==> src/rtl/unary_pkg.sv <==
// Shared definitions for the unary serializer and the popcount blocks:
// FSM state encoding and the count-width helper.
package unary_pkg;

    typedef enum logic {
        IDLE = 1'b0,
        SEND = 1'b1
    } state_e;

    // Bits needed to hold a count in 0..width inclusive.
    function automatic int cw(input int width);
        return $clog2(width + 1);
    endfunction

endpackage

==> src/rtl/unary_serializer.sv <==
// Turns a count N into a WIDTH-bit LSB-first frame of N ones followed by zeros.
// Define UNARY_SER_SAT_EN to clamp out-of-range counts instead of dropping them.
module unary_serializer
    import unary_pkg::*;
#(
    parameter int  WIDTH = 5,
    localparam int CW    = cw(WIDTH)
) (
    input  logic          clk,
    input  logic          reset,
    input  logic          in_valid,
    output logic          in_ready,
    input  logic [CW-1:0] in_cnt,
    output logic          out_valid,
    input  logic          out_ready,
    output logic          out_bit,
    output logic          out_last,
    output logic          err
);

    state_e        state_q, state_d;
    logic [CW-1:0] idx_q, idx_d;
    logic [CW-1:0] cnt_q, cnt_d;
    logic          out_valid_q, out_valid_d;
    logic          out_bit_q, out_bit_d;
    logic          out_last_q, out_last_d;
    logic          err_q, err_d;

    logic          accept;
    logic          transfer;
    logic          cnt_oor;
    logic          drop;
    logic [CW-1:0] cnt_eff;
    logic [CW-1:0] idx_inc;

    // A new count is taken while idle or on the final beat, so frames run back to back.
    assign in_ready = !reset && ((state_q == IDLE) ||
                                 ((state_q == SEND) && out_ready && out_last_q));
    assign accept   = in_valid && in_ready;
    assign transfer = out_valid_q && out_ready;
    assign cnt_oor  = in_cnt > CW'(WIDTH);
    assign idx_inc  = idx_q + CW'(1);

`ifdef UNARY_SER_SAT_EN
    assign cnt_eff = cnt_oor ? CW'(WIDTH) : in_cnt;
    assign drop    = 1'b0;
`else
    assign cnt_eff = in_cnt;
    assign drop    = cnt_oor;
`endif

    // NOTE: every always_comb output gets a default first, so no path can infer a latch.
    always_comb begin
        state_d     = state_q;
        idx_d       = idx_q;
        cnt_d       = cnt_q;
        out_valid_d = out_valid_q;
        out_bit_d   = out_bit_q;
        out_last_d  = out_last_q;
        err_d       = 1'b0;

        if (accept && drop) begin
            state_d     = IDLE;
            idx_d       = '0;
            cnt_d       = in_cnt;
            out_valid_d = 1'b0;
            out_bit_d   = 1'b0;
            out_last_d  = 1'b0;
            err_d       = 1'b1;
        end else if (accept) begin
            state_d     = SEND;
            idx_d       = '0;
            cnt_d       = cnt_eff;
            out_valid_d = 1'b1;
            out_bit_d   = (cnt_eff != '0);
            out_last_d  = 1'b0;
        end else if (transfer) begin
            if (out_last_q) begin
                state_d     = IDLE;
                idx_d       = '0;
                out_valid_d = 1'b0;
                out_bit_d   = 1'b0;
                out_last_d  = 1'b0;
            end else begin
                idx_d      = idx_inc;
                out_bit_d  = (idx_inc < cnt_q);
                out_last_d = (idx_inc == CW'(WIDTH - 1));
            end
        end
    end

    // NOTE: state is updated only with non-blocking assignments so every register samples pre-edge values.
    always_ff @(posedge clk or posedge reset) begin
        if (reset) begin
            state_q     <= IDLE;
            idx_q       <= '0;
            cnt_q       <= '0;
            out_valid_q <= 1'b0;
            out_bit_q   <= 1'b0;
            out_last_q  <= 1'b0;
            err_q       <= 1'b0;
        end else begin
            state_q     <= state_d;
            idx_q       <= idx_d;
            cnt_q       <= cnt_d;
            out_valid_q <= out_valid_d;
            out_bit_q   <= out_bit_d;
            out_last_q  <= out_last_d;
            err_q       <= err_d;
        end
    end

    assign out_valid = out_valid_q;
    assign out_bit   = out_bit_q;
    assign out_last  = out_last_q;
    assign err       = err_q;

endmodule
==> config.mk <==
export PLATFORM = asap7
export DESIGN_NAME = unary_serializer
export DESIGN_NICKNAME = d
export VERILOG_FILES = /design/src/rtl/unary_pkg.sv /design/src/rtl/unary_serializer.sv
export SDC_FILE = /design/constraint.sdc
export NUM_CORES = 1
export LEC_CHECK = 0
export ABC_AREA = 0
export BUFFER_PORTS_ARGS = -buffer_cell BUFx2_ASAP7_75t_R
export CAP_MARGIN = 20
export CORE_MARGIN = 3
export CORE_UTILIZATION = 50
export CORNER = TC
export CTS_BUF_LIST = BUFx8_ASAP7_75t_R BUFx16f_ASAP7_75t_R
export CTS_CLUSTER_DIAMETER = 50
export DETAILED_ROUTE_END_ITERATION = 10
export PLACE_DENSITY = 0.74
export SYNTH_ARGS = -nofsm -noshare
export SYNTH_HDL_FRONTEND = slang
export SYNTH_SLANG_ARGS = --single-unit
==> constraint.sdc <==
# times in ps, capacitances in fF
create_clock -name clk -period 310 [get_ports clk]
set_input_delay 15.5 -clock clk [delete_from_list [all_inputs] [get_ports clk]]
set_output_delay 15.5 -clock clk [all_outputs]
set_load 0.5 [all_outputs]
==> asap7_excerpts/config.mk <==
# Excerpt of asap7/config.mk
# The design's config.mk overrides what is set with ?=.
export DONT_USE_CELLS          = *x1p*_ASAP7* *xp*_ASAP7*
export DONT_USE_CELLS          += SDF* ICG*
export MIN_ROUTING_LAYER       ?= M2
export MIN_CLK_ROUTING_LAYER   ?= M4
export MAX_ROUTING_LAYER       ?= M7
==> asap7_excerpts/tech.lef <==
# Excerpt of asap7/lef/asap7_tech_1x_201209.lef
LAYER M1
  TYPE ROUTING ;
  DIRECTION VERTICAL ;
  PITCH 0.036 ;
  WIDTH 0.018 ;
END M1
LAYER M2
  TYPE ROUTING ;
  DIRECTION HORIZONTAL ;
  WIDTH 0.018 ;
  PITCH 0.045 0.036 ;
END M2
LAYER M3
  TYPE ROUTING ;
  DIRECTION VERTICAL ;
  PITCH 0.036 ;
  WIDTH 0.018 ;
END M3
LAYER M4
  TYPE ROUTING ;
  DIRECTION HORIZONTAL ;
  PITCH 0.048 ;
  WIDTH 0.024 ;
END M4
LAYER M5
  TYPE ROUTING ;
  DIRECTION VERTICAL ;
  PITCH 0.048 ;
  WIDTH 0.024 ;
END M5
LAYER M6
  TYPE ROUTING ;
  DIRECTION HORIZONTAL ;
  PITCH 0.064 ;
  WIDTH 0.032 ;
END M6
LAYER M7
  TYPE ROUTING ;
  DIRECTION VERTICAL ;
  PITCH 0.064 ;
  WIDTH 0.032 ;
  TYPE ROUTING ;
  DIRECTION VERTICAL ;
END M7
# Excerpt of asap7/lef/asap7sc7p5t_28_R_1x_220121a.lef
SITE asap7sc7p5t
  CLASS CORE ;
  SIZE 0.054 BY 0.270 ;
END asap7sc7p5t
==> asap7_excerpts/setRC.tcl <==
# Excerpt of asap7/setRC.tcl
# kohm/um and fF/um, for estimates until the routed wires are extracted.
set_layer_rc -layer M2 -resistance 4.62311E-02 -capacitance 1.84542E-01
set_layer_rc -layer M3 -resistance 3.63251E-02 -capacitance 1.53955E-01
set_layer_rc -layer M4 -resistance 2.03083E-02 -capacitance 1.89434E-01
set_layer_rc -layer M5 -resistance 1.93005E-02 -capacitance 1.71593E-01
set_layer_rc -layer M6 -resistance 1.18619E-02 -capacitance 1.76146E-01
set_layer_rc -layer M7 -resistance 1.25311E-02 -capacitance 1.47030E-01
set_wire_rc -signal -resistance 3.23151E-02 -capacitance 1.73323E-01
set_wire_rc -clock -resistance 5.13971E-02 -capacitance 1.44549E-01
==> asap7_excerpts/cells.lib <==
/* An excerpt, not the whole library; the values are those that the flow read. It holds, for a
   selection of cell families, the type with the most instances after synthesis of run 1. Some cells
   of the worst setup path after layout of run 1 are included. Some of that path's arcs have their
   delay table, with only the index points near the path's slews and loads. Of an arc's conditions,
   only those that set its delay on the path are kept. Units and nominal conditions, the same in
   each file, are given once. Everything else is left out. */
/* asap7/lib/NLDM/asap7sc7p5t_INVBUF_RVT_TT_nldm_220122.lib.gz */
library (asap7sc7p5t_INVBUF_RVT_TT_nldm_211120) {
  delay_model : table_lookup;
  capacitive_load_unit (1,ff);
  leakage_power_unit : "1pW";
  time_unit : "1ps";
  voltage_unit : "1V";
  nom_temperature : 25;
  nom_voltage : 0.7;
  operating_conditions (PVT_0P7V_25C) {
    process : 1;
    temperature : 25;
    voltage : 0.7;
  }
  cell (INVx1_ASAP7_75t_R) {
    area : 0.04374;
    leakage_power () {
      value : 51.1588;
    }
    pin (Y) {
      direction : output;
      function : "!A";
    }
    pin (A) {
      direction : input;
      capacitance : 0.619928;
    }
  }
}
/* asap7/lib/NLDM/asap7sc7p5t_OA_RVT_TT_nldm_211120.lib.gz */
library (asap7sc7p5t_OA_RVT_TT_nldm_211120) {
  lu_table_template (delay_template_7x7_x1) {
    variable_1 : input_net_transition;
    variable_2 : total_output_net_capacitance;
  }
  cell (OA21x2_ASAP7_75t_R) {
    area : 0.10206;
    leakage_power () {
      value : 177.822;
    }
    pin (Y) {
      direction : output;
      function : "(A1 * B) + (A2 * B)";
      timing () {
        related_pin : "B";
        timing_sense : positive_unate;
        timing_type : combinational;
        when : "(A1 * !A2)";
        cell_rise (delay_template_7x7_x1) {
          index_1 ("10, 20, 40");
          index_2 ("1.44, 2.88");
          values ( \
            "22.9436, 26.6196", \
            "25.2324, 28.9025", \
            "29.2952, 33.0099" \
          );
        }
      }
    }
    pin (A1) {
      direction : input;
      capacitance : 0.554684;
    }
    pin (A2) {
      direction : input;
      capacitance : 0.584891;
    }
    pin (B) {
      direction : input;
      capacitance : 0.572654;
    }
  }
}
/* asap7/lib/NLDM/asap7sc7p5t_SEQ_RVT_TT_nldm_220123.lib */
library (asap7sc7p5t_SEQ_RVT_TT_nldm_220123) {
  lu_table_template (delay_template_7x7) {
    variable_1 : input_net_transition;
    variable_2 : total_output_net_capacitance;
  }
  cell (DFFASRHQNx1_ASAP7_75t_R) {
    area : 0.37908;
    leakage_power () {
      value : 288.555;
    }
    pin (QN) {
      direction : output;
      function : "IQN";
      timing () {
        related_pin : "CLK";
        timing_sense : non_unate;
        timing_type : rising_edge;
        cell_fall (delay_template_7x7) {
          index_1 ("10, 20");
          index_2 ("1.44, 2.88, 5.76, 11.52");
          values ( \
            "59.8579, 68.9454, 82.3745, 103.994", \
            "63.2169, 72.3062, 85.7377, 107.359" \
          );
        }
      }
    }
    pin (CLK) {
      direction : input;
      capacitance : 0.462899;
    }
    pin (D) {
      direction : input;
      capacitance : 0.561679;
    }
    pin (RESETN) {
      direction : input;
      capacitance : 0.73979;
    }
    pin (SETN) {
      direction : input;
      capacitance : 1.07945;
    }
    ff (IQN,IQNN) {
      clear : "!SETN";
      clocked_on : "CLK";
      next_state : "!D";
      preset : "!RESETN";
    }
  }
}
/* asap7/lib/NLDM/asap7sc7p5t_SIMPLE_RVT_TT_nldm_211120.lib.gz */
library (asap7sc7p5t_SIMPLE_RVT_TT_nldm_211120) {
  lu_table_template (delay_template_7x7_x1) {
    variable_1 : input_net_transition;
    variable_2 : total_output_net_capacitance;
  }
  cell (NAND2x1_ASAP7_75t_R) {
    area : 0.08748;
    leakage_power () {
      value : 91.2355;
    }
    pin (Y) {
      direction : output;
      function : "(!A) + (!B)";
      timing () {
        related_pin : "B";
        timing_sense : negative_unate;
        timing_type : combinational;
        cell_rise (delay_template_7x7_x1) {
          index_1 ("40, 80");
          index_2 ("0.72, 1.44");
          values ( \
            "17.7759, 22.5123", \
            "24.1527, 30.6965" \
          );
        }
      }
    }
    pin (A) {
      direction : input;
      capacitance : 0.990183;
    }
    pin (B) {
      direction : input;
      capacitance : 0.990331;
    }
  }
  cell (OR3x1_ASAP7_75t_R) {
    area : 0.08748;
    pin (Y) {
      direction : output;
      function : "(A) + (B) + (C)";
      timing () {
        related_pin : "C";
        timing_sense : positive_unate;
        timing_type : combinational;
        cell_fall (delay_template_7x7_x1) {
          index_1 ("10, 20");
          index_2 ("5.76, 11.52");
          values ( \
            "48.8835, 68.0187", \
            "50.9759, 70.111" \
          );
        }
      }
    }
    pin (A) {
      direction : input;
      capacitance : 0.591509;
    }
    pin (B) {
      direction : input;
      capacitance : 0.553062;
    }
    pin (C) {
      direction : input;
      capacitance : 0.553348;
    }
  }
}
# == Cells and area after synthesis of run 1, for the excerpt's cell types ==
# synth_cells_by_type
cell,n,area_um2
DFFASRHQNx1,10,3.791
OA21x2,6,0.612
NAND2x1,6,0.525
INVx1,6,0.262
OR3x1,4,0.350
types not in the excerpt (19),32,3.193
total,64,8.733

# == Slew, load and delay along the final worst setup path of run 1 ==
# Extracted parasitics: loads include the wires, and delays are computed at the effective capacitance, not at the whole load.
# layout_path_start
kind,reg2reg
launch_clock_arrival_ps,41.9
# layout_path_arcs
cell,arc,edge_in_out,input_wire_delay_ps,input_transition_ps,fanout,load_cap_fF,arc_delay_ps
DFFASRHQNx1,CLK->QN,rise->fall,0.0,10.7,5,3.89,73.8
OA21x2,A1->Y,fall->fall,0.2,46.1,3,2.37,35.5
OR3x1,C->Y,fall->fall,0.1,15.4,11,9.03,60.0
NAND2x1,B->Y,fall->rise,1.0,70.8,1,0.80,23.3
OA21x2,B->Y,rise->rise,0.1,24.7,1,0.62,24.1
# layout_path_end
arrival_ps,260.1
required_time_ps,334.6
path_slack_ps,74.5

==> results of run 1 <==
-- metal layers --
metal / part of all wire / track usage / wire length [um] / vias up
M7: 0 / 0 / 0 / -
M6: 0 / 0 / 0 / 0
M5: 0.057 / 0.0108 / 10 / 0
M4: 0.17 / 0.0199 / 29 / 10
M3: 0.43 / 0.0342 / 74 / 41
M2: 0.34 / 0.0409 / 59 / 323
M1: - / - / - / 253
-- placed cells by master (no fill, tap or decap) --
cell type | synthesis | final
OA21x2_ASAP7_75t_R | 6 | 6
OR4x1_ASAP7_75t_R | 1 | 1
NAND2x1_ASAP7_75t_R | 6 | 6
OR5x1_ASAP7_75t_R | 1 | 1
BUFx2_ASAP7_75t_R | 1 | 13
INVx4_ASAP7_75t_R | 1 | 1
NOR2x1_ASAP7_75t_R | 3 | 3
OAI21x1_ASAP7_75t_R | 2 | 2
AO22x1_ASAP7_75t_R | 2 | 2
OR2x2_ASAP7_75t_R | 1 | 1
AND2x2_ASAP7_75t_R | 2 | 2
INVx1_ASAP7_75t_R | 6 | 6
DFFASRHQNx1_ASAP7_75t_R | 10 | 10
TIEHIx1_ASAP7_75t_R | 1 | 10
OR3x1_ASAP7_75t_R | 4 | 4
AOI21x1_ASAP7_75t_R | 2 | 2
AO21x1_ASAP7_75t_R | 4 | 4
INVx2_ASAP7_75t_R | 2 | 2
OA211x2_ASAP7_75t_R | 3 | 3
AOI211x1_ASAP7_75t_R | 1 | 1
AND3x1_ASAP7_75t_R | 2 | 2
BUFx8_ASAP7_75t_R | 0 | 3
AO32x1_ASAP7_75t_R | 1 | 1
-- path summary, 6_finish.rpt --
check | from | to | slack (ps) | depth (start not counted)
setup / recovery | out_last | cnt_q[2] | 75 | 4
hold / removal | in_cnt[2] | cnt_q[2] | 2 | 2
setup reg to reg | out_last | cnt_q[2] | 75 | 4
min in group asynchronous | reset | out_valid | 13 | 3
max in group asynchronous | reset | idx_q[2] | 277 | 3
hold reg to reg | cnt_q[1] | cnt_q[1] | 80 | 2
-- cell type report --
type                       instances  area (um2)
sequential                        10        3.79
fill                              87        4.40
tap                               28       0.816
tie                               10       0.437
inverter                           9       0.467
timing repair buffer              13       0.948
multi-input combinational         41        4.13
clock buffer                       3       0.525
-- report_power, final --
part,internal [mW],total (mW),leakage (nW),switching (mW)
registers,0.0623,0.0869,1.77,0.0246
clock network,0.0327,0.0456,0.716,0.0129
logic,0.0527,0.0933,4.67,0.0406
-- registers in the layout (all words and copies together) (netlist names) --
signal     count
idx_q          3
out_bit        1
out_last       1
cnt_q          3
err            1
out_valid      1
-- metrics by stage --
stage               power, mW  utilization  instance area (um2)  setup slack [ps]  std cells
floorplan               0.168            -                 9.13              97.5         73
global placement        0.179        0.673                 10.4              77.3        109
detailed placement      0.180        0.673                 10.4              76.4        109
CTS                     0.227        0.716                 11.1              74.4        114
global route            0.234        0.716                 11.1              68.4        114
finish                  0.226        0.716                 11.1              74.5        114
-- logic make-up (layout without fill, tap and decap cells) --
kind of cell | count (synthesis) | after routing | synth area share
AO/OA/AOI/OAI | 21 | 21 | 0.267
buffers and inverters | 12 | 25 | 0.0885
flip-flops | 10 | 10 | 0.434
other | 1 | 10 | 0.00501
AND/OR/NAND/NOR | 20 | 20 | 0.205
-- repair_timing --
item | in CTS | in global routing
hold buffers | 2 | 0
hold endpoints to repair | 11 | 0
gates resized for setup | 0 | 0
==> run summary, run 1 <==
### Critical path
- **sum of buffers and inverters on the critical path** 0
- **Slowest cell on crit path** DFFASRHQNx1_ASAP7_75t_R
- **startpoint type of the worst setup path** register
- **critical path class** reg2reg
- **ordered cell list for the critical path** OA21x2, OR3x1, NAND2x1, OA21x2
- **critical path required time** 335 ps
- **sort of element at the end of the critical path** register
- **endpoint arrival time on the critical path** 260 ps
- **critical-path maximum fanout** 11
- **gate family responsible for the most delay along the worst path** simple AND/OR/NAND/NOR gates
- **largest stage delay on the critical path** 74 ps
- **most used cell, CP** OA21x2_ASAP7_75t_R

### Timing
- **achievable frequency** 4250 MHz
- **tightest slew margin relative to the limit** 0.732
- **final sum of negative setup slack** 0 ps
- **Final Hold Slack** 1.82 ps
- **clock tree skew after final layout** 0.972 ps
- **fin. max-slew vios** 0
- **final worst-path cycle share** 0.760
- **final hold violation count** 0
- **Finish-stage setup viols** 0
- **minimum clock period after layout** 235 ps
- **unrepaired setup endpoints after global routing** no
- **slew at the pin closest to its max-slew limit** 85.7 ps

### Logic synthesis
- **Post-Synthesis Cells** 64
- **dominant synthesized flop cell** DFFASRHQNx1_ASAP7_75t_R
- **fraction of synthesis flops using an asynchronous set or reset pin** 1.00
- **Synth warnings** 1
- **sequential-to-total area share from yosys stat** 0.434
- **cell with the most instances after synthesis** DFFASRHQNx1_ASAP7_75t_R
- **most area-consuming cells after synthesis** DFFASRHQNx1_ASAP7_75t_R, OA21x2_ASAP7_75t_R, NAND2x1_ASAP7_75t_R
- **top post-synthesis cells by count** DFFASRHQNx1_ASAP7_75t_R, INVx1_ASAP7_75t_R, NAND2x1_ASAP7_75t_R, OA21x2_ASAP7_75t_R
- **syn_area_per_cell** 0.136 um2
- **fraction of synthesized cell area taken by the top area cell type** 0.434
- **Post-Syn Area** 8.73 um2
- **cell type with the highest aggregate area in the netlist** DFFASRHQNx1_ASAP7_75t_R
- **flops & latches, synth** 10
- **Distinct cells, synth** 24

### Power and ir drop
- **total leakage power** 7.15 nW
- **worst ir drop on vdd** 5100 uV
- **power per cell area** 20,300 nW/um2

### Route
- **# DRC** 0
- **post-DR wirelength/cell** 1.53 um
- **Antenna Violating Nets Remaining** 0
- **Pre-antenna DRT Iters** 2
- **Iter 0 DRT Violations** 6
- **post-detailed-route via-to-cell ratio** 5.50
- **WL final** 174 um
- **via count of the routed design** 627

### Floorplan
- **Starting Density** 0.563
- **Top Ports** 12
- **die extent in x** 10.2 um
- **count of standard-cell rows** 14
- **Die Span Y** 10.2 um
- **area of the die** 104 um2
- **Core ar.** 15.5 um2

### Clock network
- **clock-pin slew of the registers on the worst-case setup and hold paths** 11 ps
- **Num CTS Buffers** 3
- **clock tree from TritonCTS** built
- **number of setup buffers added after CTS** 0
- **clock tree root buffer cell** BUFx8_ASAP7_75t_R
- **maximum count of clock buffers along a single path** 2
- **clock latency on the worst-skew pair** 42 ps
- **Num Clock Sinks** 10
- **Clock H-tree levels** 1

### Placement
- **port bufs** 11
- **hpwl dp** 137 um
- **final weighted congestion in routability-driven placement** 0.507

### Global routing
- **largest net degree at the start of global routing** 12
- **GRT Resource Usage Total** 0.0212
- **Remaining Overflow, GRT** 0
- **number of global-route vias before repair** 548
- **first-pass GRT wire length** 273 um

### Finish
- **Inserted Diodes** 0
- **area delta synth->final** 27.2%
- **number of nets in the final layout** 95
- **share of final-layout standard cells stronger than drive strength 1** 0.360

### Status
- **result of the run** completed

### Run
- **# Max-Cap Violations** 0

### Hold path
- **classification of the worst-slack hold path** in2reg

(Power assumes the default switching activity.)
==> run 2: changes to the inputs <==
Settings changed: CORE_UTILIZATION 50 to 48.
Clock period 310 ps to 195 ps, I/O delays scaled along.
==> run 2 against run 1 <==
The flow now finishes with violations (setup timing). Global-route usage increased by 0.24 points. Core utilization increased by 11 points. Clock skew decreased by 0.30 ps. Routed wire length increased by 15%.
==> run summary, run 2 (same netlist as run 1, synthesis figures left out) <==
### Status
- **result of the run** complete, but fails checks
- **violated checks** setup timing

### Finish
- **share of final-layout standard cells stronger than drive strength 1** 0.514
- **area delta synth->final** 51.4%
- **most used cells in the layout excluding fill and tap cells** BUFx3_ASAP7_75t_R, BUFx2_ASAP7_75t_R, DFFASRHQNx1_ASAP7_75t_R, TIEHIx1_ASAP7_75t_R, OA21x2_ASAP7_75t_R
- **most common cell after layout, fill and taps aside** BUFx3_ASAP7_75t_R
- **Inserted Diodes** 0
- **count of placed standard cells in the final layout, fillers left out** 135
- **final instance area** 13.2 um2
- **registers with the most flip-flops** cnt_q (3), idx_q (3)
- **number of nets in the final layout** 116

### Timing
- **minimum clock period after layout** 213 ps
- **final hold violation count** 0
- **unrepaired setup endpoints after global routing** yes
- **Final Hold Slack** 3.86 ps
- **clock tree skew after final layout** 0.676 ps
- **Finish-stage setup viols** 9
- **final worst-path cycle share** 1.09
- **post-route worst setup slack** -18.1 ps
- **slew at the pin closest to its max-slew limit** 86.0 ps
- **achievable frequency** 4690 MHz
- **tightest slew margin relative to the limit** 0.731
- **fin. max-slew vios** 0

### Power and ir drop
- **total leakage power** 10.2 nW
- **worst ir drop on vdd** 8330 uV
- **net switching power** 148 uW
- **power share of the combinational group** 0.563
- **part of the power in the clock network** 0.165
- **Switching Fraction** 0.330
- **Internal Pwr Total** 300 uW
- **power per cell area** 33,800 nW/um2
- **Flop pwr share** 0.272

### Critical path
- **critical path class** reg2out
- **endpoint arrival time on the critical path** 203 ps
- **sort of element at the end of the critical path** primary output
- **startpoint type of the worst setup path** register
- **critical-path maximum fanout** 3
- **critical path required time** 185 ps

### Placement
- **post-place instance area** 11.8 um2
- **final weighted congestion in routability-driven placement** 0.508
- **Place WS** -13.3 ps
- **port bufs** 11
- **hpwl dp** 147 um
- **placed instance count** 124

### Route
- **Antenna Violating Nets Remaining** 0
- **via count of the routed design** 750
- **# DRC** 0
- **WL final** 200 um
- **post-DR wirelength/cell** 1.48 um
- **Iter 0 DRT Violations** 12
- **post-detailed-route via-to-cell ratio** 5.56
- **Pre-antenna DRT Iters** 4

### Floorplan
- **Top Ports** 12
- **Core ar.** 15.9 um2
- **area of the die** 105 um2
- **Die Span Y** 10.3 um
- **count of standard-cell rows** 14
- **die extent in x** 10.3 um
- **Starting Density** 0.549

### Hold path
- **classification of the worst-slack hold path** in2reg

### Clock network
- **clock latency on the worst-skew pair** 42 ps
- **maximum count of clock buffers along a single path** 2
- **clock tree root buffer cell** BUFx8_ASAP7_75t_R
- **Num Clock Sinks** 10
- **Clock H-tree levels** 1
- **clock tree from TritonCTS** built
- **Num CTS Buffers** 3
- **clock-pin slew of the registers on the worst-case setup and hold paths** 11 ps

### Global routing
- **first-pass GRT wire length** 318 um
- **fraction of M2 tracks used by global routing** 0.0431
- **M4 Resource Use GR** 0.0200
- **GRT Resource Usage Total** 0.0236
- **layer with the highest usage** M2
- **largest net degree at the start of global routing** 12
- **Global Route M3 Usage** 0.0422
- **number of global-route vias before repair** 677
- **Remaining Overflow, GRT** 0

### Run
- **# Max-Cap Violations** 0

run 2: changes by cell type in the layout (fill, tap and decap cells not counted), sizes merged:
cell | before | now
BUF | 16 | 37
run 2: through the flow:
stage	total power [mW]	setup TNS (ps)	utilization
global route	0.463	-156	0.831
CTS	0.448	-87.9	0.827
global placement	0.348	-52.8	0.743
finish	0.447	-123	0.831
detailed placement	0.349	-64.2	0.743
floorplan	0.268	-83.4	-
run 2: final timing paths:
path	to	cells past startpoint	slack (ps)	from
max in group asynchronous	cnt_q[1]	3	165	reset
setup / recovery	in_ready	5	-18	out_valid
min in group asynchronous	out_bit	3	9	reset
hold reg to reg	cnt_q[1]	3	86	cnt_q[1]
hold / removal	out_last	3	4	out_ready
setup reg to reg	out_bit	6	-18	out_valid
run 2: layer usage:
metal / up-vias / routed length, um
M1: 295 / -
M2: 390 / 64
M3: 51 / 94
M4: 14 / 29
M5: 0 / 11
M6: 0 / 0
M7: - / 0
run 2: worst max-delay path, stage by stage (launching register included):
cell,delay (ps)
DFFASRHQNx1_ASAP7_75t_R,74
INVx4_ASAP7_75t_R,13
OA21x2_ASAP7_75t_R,26
BUFx6f_ASAP7_75t_R,18
NOR2x2_ASAP7_75t_R,10
BUFx3_ASAP7_75t_R,19
run 2: timing repair:
| item | in CTS | in global routing |
|---|---|---|
| resized for setup | 4 | 1 |
| hold endpoints to repair | 15 | 0 |
| setup buffers | 3 | 1 |
| cloned | 0 | 0 |
| hold buffers | 5 | 0 |
| endpoints found under the setup margin | 9 | 12 |
run 2: power groups by stage:
stage                     logic (mW)  clock network [mW]  registers (mW)
final                          0.252              0.0738           0.122
after global routing           0.264              0.0759           0.123
after CTS                      0.253              0.0736           0.122
after detailed placement       0.227                   0           0.122
after global placement         0.225                   0           0.122
after floorplan                0.148                   0           0.120
run 2: cell type report:
cell class	count	area, um2
Multi-Input combinational cell	41	4.30
Inverter	9	0.481
Tie cell	10	0.437
Sequential cell	10	3.79
Timing Repair Buffer	34	2.87
Clock buffer	3	0.525
Fill cell	71	2.70
Tap cell	28	0.816
==> run 3: changes to the inputs <==
Settings changed: CORE_UTILIZATION 48 to 50, SETUP_SLACK_MARGIN from default to 40.0.
Clock period 195 ps to 210 ps, I/O delays scaled along.
==> run 3 against run 2 <==
The flow still finishes with violations (setup timing). Core utilization grew 1.3 points. Highest routed layer unchanged. Global-route usage up 0.10 points. Sequential power decreased by 7%. First-iteration DRC count up 25%. Cell area shrank 0.99%. Non-clock buffer count is 3 lower. Die area is 1.7% lower. Final cell count is 1.5% lower. Flip-flop and latch count unchanged. Combinational power decreased by 12%. Critical path type unchanged.
==> run summary, run 3 (same netlist as run 1, synthesis figures left out) <==
### Placement
- **final weighted congestion in routability-driven placement** 0.511
- **hpwl dp** 147 um
- **post-place instance area** 11.4 um2
- **placed instance count** 120
- **port bufs** 11

### Timing
- **achievable frequency** 4570 MHz
- **final worst-path cycle share** 1.04
- **Finish-stage setup viols** 4
- **tightest slew margin relative to the limit** 0.732
- **minimum clock period after layout** 219 ps
- **post-route worst setup slack** -8.60 ps
- **fin. max-slew vios** 0
- **slew at the pin closest to its max-slew limit** 85.7 ps
- **clock tree skew after final layout** 0.501 ps
- **final hold violation count** 0
- **Final Hold Slack** 2.91 ps
- **unrepaired setup endpoints after global routing** yes

### Status
- **result of the run** complete, but fails checks
- **violated checks** setup timing

### Power and ir drop
- **power per cell area** 30,900 nW/um2
- **worst ir drop on vdd** 9020 uV
- **post-layout power** 404 uW
- **total leakage power** 10.2 nW

### Global routing
- **Remaining Overflow, GRT** 0
- **largest net degree at the start of global routing** 12
- **number of global-route vias before repair** 731
- **first-pass GRT wire length** 321 um
- **GRT Resource Usage Total** 0.0246

### Critical path
- **beginning of the critical path** out_valid
- **critical path class** reg2out
- **endpoint of the worst setup timing path** in_ready
- **sort of element at the end of the critical path** primary output
- **critical path required time** 200 ps
- **Reg-to-Reg End** out_bit
- **setup slack on the worst flop-to-flop path** -6 ps
- **worst reg2reg path depth** 6
- **critical-path maximum fanout** 3
- **endpoint arrival time on the critical path** 208 ps
- **worst flop-to-flop path startpoint** out_last
- **startpoint type of the worst setup path** register

### Clock network
- **clock-pin slew of the registers on the worst-case setup and hold paths** 11 ps
- **Clock H-tree levels** 1
- **Num Clock Sinks** 10
- **clock latency on the worst-skew pair** 42 ps
- **Num CTS Buffers** 3
- **clock tree root buffer cell** BUFx8_ASAP7_75t_R
- **maximum count of clock buffers along a single path** 2
- **clock tree from TritonCTS** built

### Route
- **WL final** 214 um
- **post-detailed-route via-to-cell ratio** 5.61
- **Pre-antenna DRT Iters** 2
- **# DRC** 0
- **Iter 0 DRT Violations** 15
- **post-DR wirelength/cell** 1.61 um
- **Antenna Violating Nets Remaining** 0
- **via count of the routed design** 746

### Finish
- **final instance area** 13.1 um2
- **share of final-layout standard cells stronger than drive strength 1** 0.495
- **most used cells in the layout excluding fill and tap cells** BUFx3_ASAP7_75t_R, BUFx2_ASAP7_75t_R, DFFASRHQNx1_ASAP7_75t_R, TIEHIx1_ASAP7_75t_R
- **count of placed standard cells in the final layout, fillers left out** 133
- **registers with the most flip-flops** cnt_q (3), idx_q (3)
- **Inserted Diodes** 0
- **area delta synth->final** 49.9%
- **most common cell after layout, fill and taps aside** BUFx3_ASAP7_75t_R
- **number of nets in the final layout** 114
- **number of filler cells placed in the layout** 66

### Hold path
- **classification of the worst-slack hold path** in2reg

### Run
- **# Max-Cap Violations** 0

### Floorplan
- **die extent in x** 10.2 um
- **Core ar.** 15.5 um2
- **Die Span Y** 10.2 um
- **Starting Density** 0.563
- **Top Ports** 12
- **count of standard-cell rows** 14
- **area of the die** 104 um2

==> run 3: worst min path at each step <==
| stage | from | to | cells after the start |
|---|---|---|---|
| after floorplan | reset | cnt_q[0] | 1 |
| after global placement | reset | out_valid | 2 |
| after detailed placement | reset | out_valid | 2 |
| after CTS | out_ready | out_last | 3 |
| after global routing | out_ready | out_last | 3 |
| final | out_ready | out_last | 3 |
==> run 3: cell type report <==
class,instances,area (um2),share of cell area
sequential,10,3.79,0.290
tie,10,0.437,0.0334
inverter,9,0.481,0.0367
clock buffer,3,0.525,0.0401
multi-input combinational,42,4.34,0.332
timing repair buffer,31,2.70,0.206
tap,28,0.816,0.0624
==> run 3: report_power, final <==
| part | switching, mW | leakage (nW) | total, mW | internal (mW) |
|---|---|---|---|---|
| Sequential | 0.0217 | 1.77 | 0.114 | 0.0919 |
| Clock | 0.0196 | 0.716 | 0.0679 | 0.0483 |
| Combinational | 0.0926 | 7.72 | 0.223 | 0.130 |
| Total | 0.134 | 10.2 | 0.404 | 0.270 |
==> run 3: layer usage <==
metal  wire (um)  vias up  track usage
M7             0        -            0
M3           109       49       0.0474
M5            11        0       0.0120
M2            65      395       0.0429
M6             0        0            0
M1             -      293            -
M4            27        9       0.0187
==> run 3: what timing repair did <==
action / 4_1_cts / 5_1_grt
gates resized for setup: 6 / 4
pin swaps: 2 / 2
hold endpoints to repair: 15 / 0
hold buffers: 5 / 0
setup buffers: 0 / 4
endpoints found under the setup margin: 12 / 13
gates cloned: 0 / 1
==> run 3: critical path, stage by stage (launching register included) <==
cell                     delay, ps
DFFASRHQNx1_ASAP7_75t_R         73
INVx4_ASAP7_75t_R               14
OA21x2_ASAP7_75t_R              28
BUFx6f_ASAP7_75t_R              20
NOR2x2_ASAP7_75t_R              11
BUFx3_ASAP7_75t_R               19
==> run 3: per-stage QoR <==
| step | setup TNS [ps] | util | setup WS [ps] |
|---|---|---|---|
| 2_1_floorplan | -6.83 | - | -2.47 |
| 3_3_place_gp | -43.0 | 0.736 | -7.63 |
| 3_5_place_dp | -58.7 | 0.736 | -9.97 |
| 4_1_cts | -14.0 | 0.808 | -7.08 |
| 5_1_grt | -47.1 | 0.844 | -12.9 |
| 6_report | -18.3 | 0.844 | -8.60 |
